===== config.mk =====
export PLATFORM = ihp-sg13g2
export DESIGN_NAME = comp_task_scheduler_flat
export DESIGN_NICKNAME = d
export VERILOG_FILES = /design/src/rtl/comp_task_scheduler_if.sv /design/src/rtl/comp_task_scheduler.sv /design/src/flat_wrapper.sv
export SDC_FILE = /design/constraint.sdc
export NUM_CORES = 1
export LEC_CHECK = 0
export BUFFER_PORTS_ARGS = -buffer_cell sg13g2_buf_4
export CAP_MARGIN = 15
export CORE_AREA = 18 18 198 130
export DETAILED_ROUTE_END_ITERATION = 10
export DIE_AREA = 0 0 216 148
export SLEW_MARGIN = 10
export SYNTH_ARGS = -nofsm -noshare
export SYNTH_HDL_FRONTEND = slang
export SYNTH_SLANG_ARGS = --single-unit

===== constraint.sdc =====
create_clock -name clk -period 4.45 [get_ports clk]
set_input_delay 0.89 -clock clk [delete_from_list [all_inputs] [get_ports clk]]
set_output_delay 0.89 -clock clk [all_outputs]
set_load 0.02 [all_outputs]

===== src/rtl/comp_task_scheduler_if.sv =====
// comp_task_scheduler_if: offer/ack and busy handshake between scheduler and comparator
// master (scheduler): drives sched_valid, sched_task_id, sched_busy; samples sched_ack, comp_done
// slave (comparator): samples the offer and busy flag; drives sched_ack, comp_done
interface comp_task_scheduler_if #(parameter int TASK_ID_W = 4);
  logic                 sched_valid;
  logic [TASK_ID_W-1:0] sched_task_id;
  logic                 sched_ack;
  logic                 comp_done;
  logic                 sched_busy;
  modport master(output sched_valid, sched_task_id, sched_busy, input sched_ack, comp_done);
  modport slave(input sched_valid, sched_task_id, sched_busy, output sched_ack, comp_done);
endinterface


===== src/rtl/comp_task_scheduler.sv =====
// comp_task_scheduler: round-robin task picker for the fingerprint comparator with busy watchdog
// ports: clk, reset_n (sync, active-low); task_enable/oflow_fprints_ready/fprint_checkin form the
// request vector; sched (master) carries the offer/ack/done/busy handshake; sched_timeout is a
// sticky watchdog flag cleared by timeout_clear; sched_grant_count counts accepted grants.
// GRANT_MAX sets the saturation point of the grant counter.
module comp_task_scheduler #(
  parameter int          NUM_TASKS      = 16,
  parameter int          TASK_ID_W      = 4,
  parameter int          TIMEOUT_CYCLES = 1024,
  parameter int          TIMER_W        = 11,
  parameter logic [15:0] GRANT_MAX      = 16'hFFFF
) (
  input  logic                  clk,
  input  logic                  reset_n,
  input  logic [NUM_TASKS-1:0]  task_enable,
  input  logic [NUM_TASKS-1:0]  oflow_fprints_ready,
  input  logic [NUM_TASKS-1:0]  fprint_checkin,
  comp_task_scheduler_if.master sched,
  output logic                  sched_timeout,
  input  logic                  timeout_clear,
  output logic [15:0]           sched_grant_count
);
  typedef enum logic [1:0] {IDLE, OFFER, BUSY} state_t;
  state_t state, state_n;
  logic [NUM_TASKS-1:0] req;
  logic [TASK_ID_W-1:0] rr_ptr, rr_ptr_n, task_id, task_id_n, winner, idx;
  logic [TIMER_W-1:0] timer, timer_n;
  logic [15:0] cnt_n;
  logic timeout_n;
  assign req = task_enable & (oflow_fprints_ready | fprint_checkin);
  assign sched.sched_valid = state == OFFER;
  assign sched.sched_busy = state == BUSY;
  assign sched.sched_task_id = task_id;
  // scan offsets high to low so the smallest offset from rr_ptr is the last (winning) assignment
  always_comb begin
    winner = rr_ptr;
    idx = rr_ptr;
    for (int k = NUM_TASKS - 1; k >= 0; k--) begin
      idx = rr_ptr + TASK_ID_W'(k);
      if (req[idx]) winner = idx;
    end
  end
  always_comb begin
    state_n = state;
    rr_ptr_n = rr_ptr;
    task_id_n = task_id;
    timer_n = timer;
    cnt_n = sched_grant_count;
    timeout_n = sched_timeout & ~timeout_clear;
    case (state)
      IDLE: begin
        state_n = |req ? OFFER : IDLE;
        task_id_n = |req ? winner : task_id;
      end
      OFFER: begin
        if (sched.sched_ack) begin
          state_n = BUSY;
          rr_ptr_n = task_id + TASK_ID_W'(1);
          cnt_n = sched_grant_count == GRANT_MAX ? sched_grant_count : sched_grant_count + 16'd1;
          timer_n = '0;
        end else if (!req[task_id]) state_n = IDLE;
      end
      BUSY: begin
        timer_n = timer + TIMER_W'(1);
        if (sched.comp_done) state_n = IDLE;
        else if (timer == TIMER_W'(TIMEOUT_CYCLES - 1)) begin
          state_n = IDLE;
          timeout_n = 1'b1;
        end
      end
      default: state_n = IDLE;
    endcase
  end
  always_ff @(posedge clk) begin
    if (!reset_n) begin
      state <= IDLE;
      rr_ptr <= '0;
      task_id <= '0;
      timer <= '0;
      sched_grant_count <= '0;
      sched_timeout <= 1'b0;
    end else begin
      state <= state_n;
      rr_ptr <= rr_ptr_n;
      task_id <= task_id_n;
      timer <= timer_n;
      sched_grant_count <= cnt_n;
      sched_timeout <= timeout_n;
    end
  end
endmodule


===== src/flat_wrapper.sv =====
// flat-port wrapper written by rule: the top's interface ports become plain ports
module comp_task_scheduler_flat 
#(
  parameter int          NUM_TASKS      = 16,
  parameter int          TASK_ID_W      = 4,
  parameter int          TIMEOUT_CYCLES = 1024,
  parameter int          TIMER_W        = 11,
  parameter logic [15:0] GRANT_MAX      = 16'hFFFF
)
  (clk, reset_n, task_enable, oflow_fprints_ready, fprint_checkin, sched_timeout, timeout_clear, sched_grant_count, sched_sched_valid, sched_sched_task_id, sched_sched_busy, sched_sched_ack, sched_comp_done);
  comp_task_scheduler_if #(.TASK_ID_W(TASK_ID_W)) sched_i ();
  input  logic clk;
  input  logic reset_n;
  input  logic [NUM_TASKS-1:0] task_enable;
  input  logic [NUM_TASKS-1:0] oflow_fprints_ready;
  input  logic [NUM_TASKS-1:0] fprint_checkin;
  output logic sched_timeout;
  input  logic timeout_clear;
  output logic [15:0] sched_grant_count;
  output wire logic [$bits(sched_i.sched_valid)-1:0] sched_sched_valid;
  output wire logic [$bits(sched_i.sched_task_id)-1:0] sched_sched_task_id;
  output wire logic [$bits(sched_i.sched_busy)-1:0] sched_sched_busy;
  input wire logic [$bits(sched_i.sched_ack)-1:0] sched_sched_ack;
  input wire logic [$bits(sched_i.comp_done)-1:0] sched_comp_done;
  assign sched_sched_valid = sched_i.sched_valid;
  assign sched_sched_task_id = sched_i.sched_task_id;
  assign sched_sched_busy = sched_i.sched_busy;
  assign sched_i.sched_ack = sched_sched_ack;
  assign sched_i.comp_done = sched_comp_done;
  comp_task_scheduler #(.NUM_TASKS(NUM_TASKS), .TASK_ID_W(TASK_ID_W), .TIMEOUT_CYCLES(TIMEOUT_CYCLES), .TIMER_W(TIMER_W), .GRANT_MAX(GRANT_MAX)) u_core (.clk(clk), .reset_n(reset_n), .task_enable(task_enable), .oflow_fprints_ready(oflow_fprints_ready), .fprint_checkin(fprint_checkin), .sched(sched_i), .sched_timeout(sched_timeout), .timeout_clear(timeout_clear), .sched_grant_count(sched_grant_count));
endmodule

==> flow_summary.yaml, run 1 <==
outcome:
  outcome: "completed"
global_route:
  grt_pass1_wl_microns: 34500
  grt_pass1_vias: 5122
  antenna_found_initial: 0
  grt_max_degree: 9
  overflow: 0
  grtUsageTotal_pct: 9.23
drt:
  wl_metal4_microns: 676
  vias_per_cell: 6.70
  wl_metal2_microns: 9780
  drtPass1Iterations: 4
  drt_iter0_markers: 292
  drc: 0
  wl_metal3_microns: 11700
  wl_microns: 22400
  final_antenna_net_count: 0
  dr_total_vias: 4968
  post_drt_wl_per_cell_microns: 30.2
synthesis:
  syn_area_per_cell_sq_um: 13.7
  synth_top_cell_by_area: "dfrbpq_1"
  synthMuxAreaShare_pct: 19.0
  ys_warn_count: 1
  synth_comb_area_leader: "simple AND/OR/NAND/NOR gates"
  synth.distinct_cells: 36
  netlist_area_sq_mm: 0.00860
  synth_compound_area_share_pct: 15.2
  synth_xor_area_share_pct: 5.91
  synth_top_cell_area_share_pct: 21.7
  synth_top_cells_by_area: "dfrbpq_1 22%, mux4_1 13%, nor2_1 6.9%"
  synthSimpleGateAreaFrac_pct: 29.2
  yosys_register_bits: 38
  yosysSeqAreaShare_pct: 21.7
  postSynthCellCount: 626
placement:
  dpl_cell_area_sq_mm: 0.00972
  dp_hpwl_microns: 18600
  port-buffer-count: 75
  place_congestion: 0.599
final_layout:
  fin_area_sq_mm: 0.00994
  area_delta_synth_final_pct: 15.7
  final_common_cell: "nor2_1"
  nFillCells: 1168
  layout-drive-gt1-share_pct: 12.7
  diodes: 0
  mostFrequentLayoutCells: "82 x nor2_1, 75 x buf_4, 48 x o21ai_1, 48 x buf_1, 40 x nand2_1"
  num-nets-final: 794
clock_network:
  clk_pin_slew_worst_paths_ps: 30
  root_buffer: "buf_8"
  cts.sinks: 38
  h-tree-depth: 3
  cts_tree: "built"
  cts_resized: 0
  cts_inserted_buffers: 9
  hold_buffers: 0
  cts.path.max_buffers: 2
  clock_latency_ps: 170
  cts_setup_buffers: 0
setup_path:
  critPathKind: "primary input to flip-flop"
  cp-start-kind: "primary input"
  crit_required_ps: 4490
  reg2reg_setup_slack_ps: 1710
  r2r_cells: 13
  end_kind: "flip-flop"
  arrival_ps: 2870
  worst-path-max-fanout: 6
floorplan:
  core_sq_mm: 0.0197
  die_w_microns: 216
  taps: 0
  die_h_microns: 148
  rows: 29
  die_area_sq_mm: 0.0320
  start_util_pct: 43.7
  ioPinCount: 76
timing:
  worst_slew_pin_slew_ps: 599
  final_hold_viol_count: 0
  hold_slack_ps: 309
  fmaxAchievable_mhz: 353
  skew_ps: 1.94
  drv_fanout: 0
  tns_ps: 0
  period_needed_ps: 2830
  timing.final.crit_share_pct: 63.6
  slew_viol_final: 0
  slew_headroom_pct: 76.1
  setup_viol: 0
  rsz0062_at_grt: "false"
run:
  drv_cap: 0
power_and_ir_drop:
  power.density_mw_per_mm2: 119
  ir_worst_vdd_uv: 5110
  power_leakage_nw: 659
worst_hold_path:
  holdCritPathClass: "flip-flop to flip-flop"
  min_path_cells: 2
[per-stage QoR]
stage / cells / total power (W) / util, % / setup WS [ps]
4_1_cts: 741 / 0.00118 / 50.5 / 1730
5_1_grt: 741 / 0.00124 / 50.5 / 1510
3_3_place_gp: 730 / 0.000935 / 49.4 / 1610
2_1_floorplan: 663 / 0.000820 / - / 2220
6_report: 741 / 0.00119 / 50.5 / 1620
3_5_place_dp: 730 / 0.000938 / 49.4 / 1550
[layer usage]
| metal | up-vias | global-route usage [%] | share of wire, % |
|---|---|---|---|
| Metal1 | 2504 | - | - |
| Metal2 | 2302 | 19.5 | 44 |
| Metal3 | 154 | 17.1 | 52 |
| Metal5 | - | 0.353 | 1.0 |
| Metal4 | 8 | 0.114 | 3.0 |
[area by class of cell]
class / count / area, sq um / area share (%)
multi-input combinational: 498 / 5960 / 59.9
timing repair buffer: 123 / 1440 / 14.5
sequential: 38 / 1860 / 18.7
clock inverter: 2 / 10.9 / 0.109
clock buffer: 9 / 212 / 2.14
inverter: 33 / 185 / 1.86
tie: 38 / 276 / 2.77
[power by group]
group	switching [W]	internal, W
Sequential	0.0000129	0.000478
Combinational	0.000253	0.000203
Clock	0.0000916	0.000150
Total	0.000357	0.000830
[path summary, 6_finish.rpt]
path	startpoint	to
max reg2reg	u_core.rr_ptr[0]	u_core.sched.sched_task_id[2]
max	oflow_fprints_ready[14]	u_core.sched.sched_task_id[2]
min reg2reg	u_core.timer[9]	u_core.timer[9]
min	u_core.timer[9]	u_core.timer[9]
[logic make-up after synthesis]
| logic type | count (synthesis) |
|---|---|
| AO/OA/AOI/OAI | 126 |
| XOR/XNOR | 35 |
| buffers and inverters | 89 |
| flip-flops | 38 |
| multiplexers | 57 |
| other | 1 |
| AND/OR/NAND/NOR | 280 |
[synthesized netlist by cell type]
cell type / count
nor2_1: 82
o21ai_1: 48
nand2_1: 40
dfrbpq_1: 38
a21oi_1: 36
nand3_1: 31
inv_1: 30
mux4_1: 30
mux2_1: 27
xnor2_1: 22
buf_1: 21
buf_2: 21
nand4_1: 21
nor3_1: 21
a221oi_1: 18
and2_1: 16
a22oi_1: 15
nand2b_1: 13
xor2_1: 13
and3_1: 12
or2_1: 11
buf_4: 10
nor2b_1: 8
nor4_1: 8
a21o_1: 6
nand3b_1: 6
and4_1: 5
buf_8: 4
inv_2: 3
nor4_2: 3
a21oi_2: 2
a21o_2: 1
nor2_2: 1
or3_1: 1
or4_1: 1
tiehi: 1
[sequential cells by signal (all words and copies together) (netlist names)]
register / count
u_core.sched.sched_task_id: 4
u_core.timer: 11
u_core.state: 2
u_core.sched_timeout: 1
u_core.rr_ptr: 4
u_core.sched_grant_count: 16
[worst max-delay path, stage by stage]
cell	delay (ps)
buf_4	60
o21ai_1	280
buf_1	200
nor3_1	80
nor4_2	250
nand4_1	430
a221oi_1	240
a221oi_1	110
a21o_1	130
a22oi_1	110
a221oi_1	80
Note: power is estimated with default switching activity, not from simulation.
==> run 2, diff against run 1 <==
--- a/config.mk
+++ b/config.mk
@@ -5,11 +5,13 @@
 export SDC_FILE = /design/constraint.sdc
 export NUM_CORES = 1
 export LEC_CHECK = 0
+export ABC_AREA = 1
 export BUFFER_PORTS_ARGS = -buffer_cell sg13g2_buf_4
 export CAP_MARGIN = 15
-export CORE_AREA = 18 18 198 130
+export CORE_AREA = 18 18 176 116
 export DETAILED_ROUTE_END_ITERATION = 10
-export DIE_AREA = 0 0 216 148
+export DIE_AREA = 0 0 194 134
+export PLACE_DENSITY = 0.68
 export SLEW_MARGIN = 10
 export SYNTH_ARGS = -nofsm -noshare
 export SYNTH_HDL_FRONTEND = slang
==> constraint.sdc (replaced) <==
create_clock -name clk -period 2.4 [get_ports clk]
set_input_delay 0.48 -clock clk [delete_from_list [all_inputs] [get_ports clk]]
set_output_delay 0.48 -clock clk [all_outputs]
set_load 0.02 [all_outputs]
==> flow_summary.yaml, run 2 <==
floorplan:
  ioPinCount: 76
  die_area_sq_mm: 0.0260
  die_w_microns: 194
  taps: 0
  rows: 25
  die_h_microns: 134
  core_sq_mm: 0.0149
  start_util_pct: 44.2
synthesis:
  synth_xor_area_share_pct: 2.43
  synthMuxAreaShare_pct: 0.552
  ys_warn_count: 1
  postSynthCellCount: 595
  synth_top_cells_by_area: "dfrbpq_1 28%, nand2_1 12%, nor2_1 11%"
  synth_compound_area_share_pct: 10.6
  synth_top_cell_by_area: "dfrbpq_1"
  yosys_register_bits: 38
  synth_comb_area_leader: "simple AND/OR/NAND/NOR gates"
  syn_area_per_cell_sq_um: 11.0
  synthSimpleGateAreaFrac_pct: 49.1
  yosysSeqAreaShare_pct: 28.3
  yosysMostFrequentCell: "nand2_1"
  synthFlopType: "dfrbpq_1"
  synth.distinct_cells: 34
  synthTopCellsByCount: "113 x nand2_1, 102 x nor2_1, 65 x inv_1, 51 x nand3_1, 38 x dfrbpq_1"
  synth_top_cell_area_share_pct: 28.3
  netlist_area_sq_mm: 0.00657
setup_path:
  crit_required_ps: 2450
  cp-start-kind: "primary input"
  critPathMostFrequentCell: "nand2_2"
  critical_path.cell_chain: "buf_4, nor2_1, nor2b_1, nand2_1, nand3_1, nand2_2, nand2_2, nand3_1, nand2_2, inv_1, o21ai_1, a21oi_1, o21ai_1, nand2_1, nand2_1, nand2_2, nand2_2, nand2_2, nand2_2, nand2_2, a21oi_2, xnor2_1, a21oi_1"
  worst-path-max-fanout: 4
  cpMaxStageDelayCell: "nor2b_1"
  end_kind: "flip-flop"
  max_stage_delay_ps: 200
  arrival_ps: 2240
  crit_buf_inv: 2
  critPathKind: "primary input to flip-flop"
  crit_family: "simple AND/OR/NAND/NOR gates"
timing:
  slew_viol_final: 0
  period_needed_ps: 2190
  setup_viol: 0
  timing.final.crit_share_pct: 91.3
  worst_slew_pin_slew_ps: 265
  fmaxAchievable_mhz: 456
  drv_fanout: 0
  rsz0062_at_grt: "false"
  skew_ps: 2.61
  slew_headroom_pct: 89.4
  final_hold_viol_count: 0
  tns_ps: 0
  fin_ws_ps: 209
final_layout:
  area_delta_synth_final_pct: 24.9
  mostFrequentLayoutCells: "113 x nand2_1, 102 x nor2_1, 75 x buf_4"
  final_core_util_pct: 55.2
  layout-drive-gt1-share_pct: 20.3
  largest_reg_flops: 16
  top_register: "u_core.sched_grant_count"
  num-nets-final: 781
  diodes: 0
  reg_top3: "u_core.sched_grant_count (16), u_core.timer (11)"
  fin_area_sq_mm: 0.00821
  final_common_cell: "nand2_1"
drt:
  vias_per_cell: 5.53
  wl_metal2_microns: 7040
  drtPass1Iterations: 4
  wl_metal3_microns: 8830
  dr.max_layer_used: "Metal5"
  final_antenna_net_count: 0
  drt_iter0_markers: 236
  post_drt_wl_per_cell_microns: 22.2
  wl_metal4_microns: 309
  dr_total_vias: 4027
  drc: 0
  wl_microns: 16200
clock_network:
  cts_tree: "built"
  cts_inserted_buffers: 9
  h-tree-depth: 3
  cts.path.max_buffers: 2
  cts_resized: 0
  cts_setup_buffers: 0
  root_buffer: "buf_8"
  hold_buffers: 0
  clock_latency_ps: 170
  cts.sinks: 38
  clk_pin_slew_worst_paths_ps: 30
placement:
  port-buffer-count: 75
  place_congestion: 0.616
  pre_cts_slack_ps: 30.8
  dp_hpwl_microns: 14000
  dpl_cell_area_sq_mm: 0.00797
worst_hold_path:
  holdCritPathClass: "flip-flop to flip-flop"
power_and_ir_drop:
  ir_worst_vdd_uv: 3970
  p_total_w: 0.00214
  power.density_mw_per_mm2: 261
  power_leakage_nw: 451
global_route:
  antenna_found_initial: 0
  grt_pass1_wl_microns: 25500
  grtUsageTotal_pct: 8.51
  grt_pass1_vias: 4252
  grt_max_degree: 9
  overflow: 0
run:
  drv_cap: 0
outcome:
  outcome: "completed"
## run 2: cell count changes in the layout (fill, tap and decap cells not counted), sizes merged, moves of 13 or more
cell and change:
mux2 -25, nand4 -13, nand2 +103, nand3 +20
inv +41, buf -26, xnor2 -13, nor2b +19
a221oi -18, mux4 -30, nor2 +28, o21ai -24
## run 2: through the flow
step | hold slack, ps | instances
after floorplan | 275 | 632
after global placement | 288 | 717
after detailed placement | 300 | 717
after CTS | 306 | 728
after global routing | 321 | 728
final | 302 | 728
## run 2: logic make-up after synthesis
group | Yosys count
XOR/XNOR | 11
AO/OA/AOI/OAI | 72
buffers and inverters | 86
multiplexers | 2
flip-flops | 38
AND/OR/NAND/NOR | 385
other | 1
## run 2: area by class of cell
| class | count | area (sq um) |
|---|---|---|
| Clock buffer | 9 | 212 |
| Inverter | 74 | 445 |
| Sequential cell | 38 | 1870 |
| Fill cell | 921 | 6670 |
| Multi-Input combinational cell | 470 | 4130 |
| Tie cell | 38 | 276 |
| Timing Repair Buffer | 97 | 1270 |
| Clock inverter | 2 | 10.9 |
## run 2: layer usage
| metal | track usage (%) | up-vias |
|---|---|---|
| Metal1 | - | 2165 |
| Metal2 | 16.7 | 1779 |
| Metal3 | 17.1 | 81 |
| Metal4 | 0 | 2 |
| Metal5 | 0 | - |
## run 2: report_power, final
part	internal (W)	switching, W
logic	0.000294	0.000487
clock network	0.000277	0.000165
registers	0.000889	0.0000250
## run 2: path summary, 6_finish.rpt
| path | from | end | slack (ps) | depth (start not counted) |
|---|---|---|---|---|
| max reg2reg | u_core.rr_ptr[2] | u_core.sched.sched_task_id[2] | 210 | 27 |
| min | u_core.timer[2] | u_core.timer[2] | 300 | 2 |
| max | oflow_fprints_ready[6] | u_core.sched.sched_task_id[0] | 210 | 23 |
| min reg2reg | u_core.timer[2] | u_core.timer[2] | 300 | 2 |
## run 2: tightest hold or removal path, stage by stage (launching register included)
cell      delay [ps]
dfrbpq_1         190
a21oi_1           50
nor3_1            30
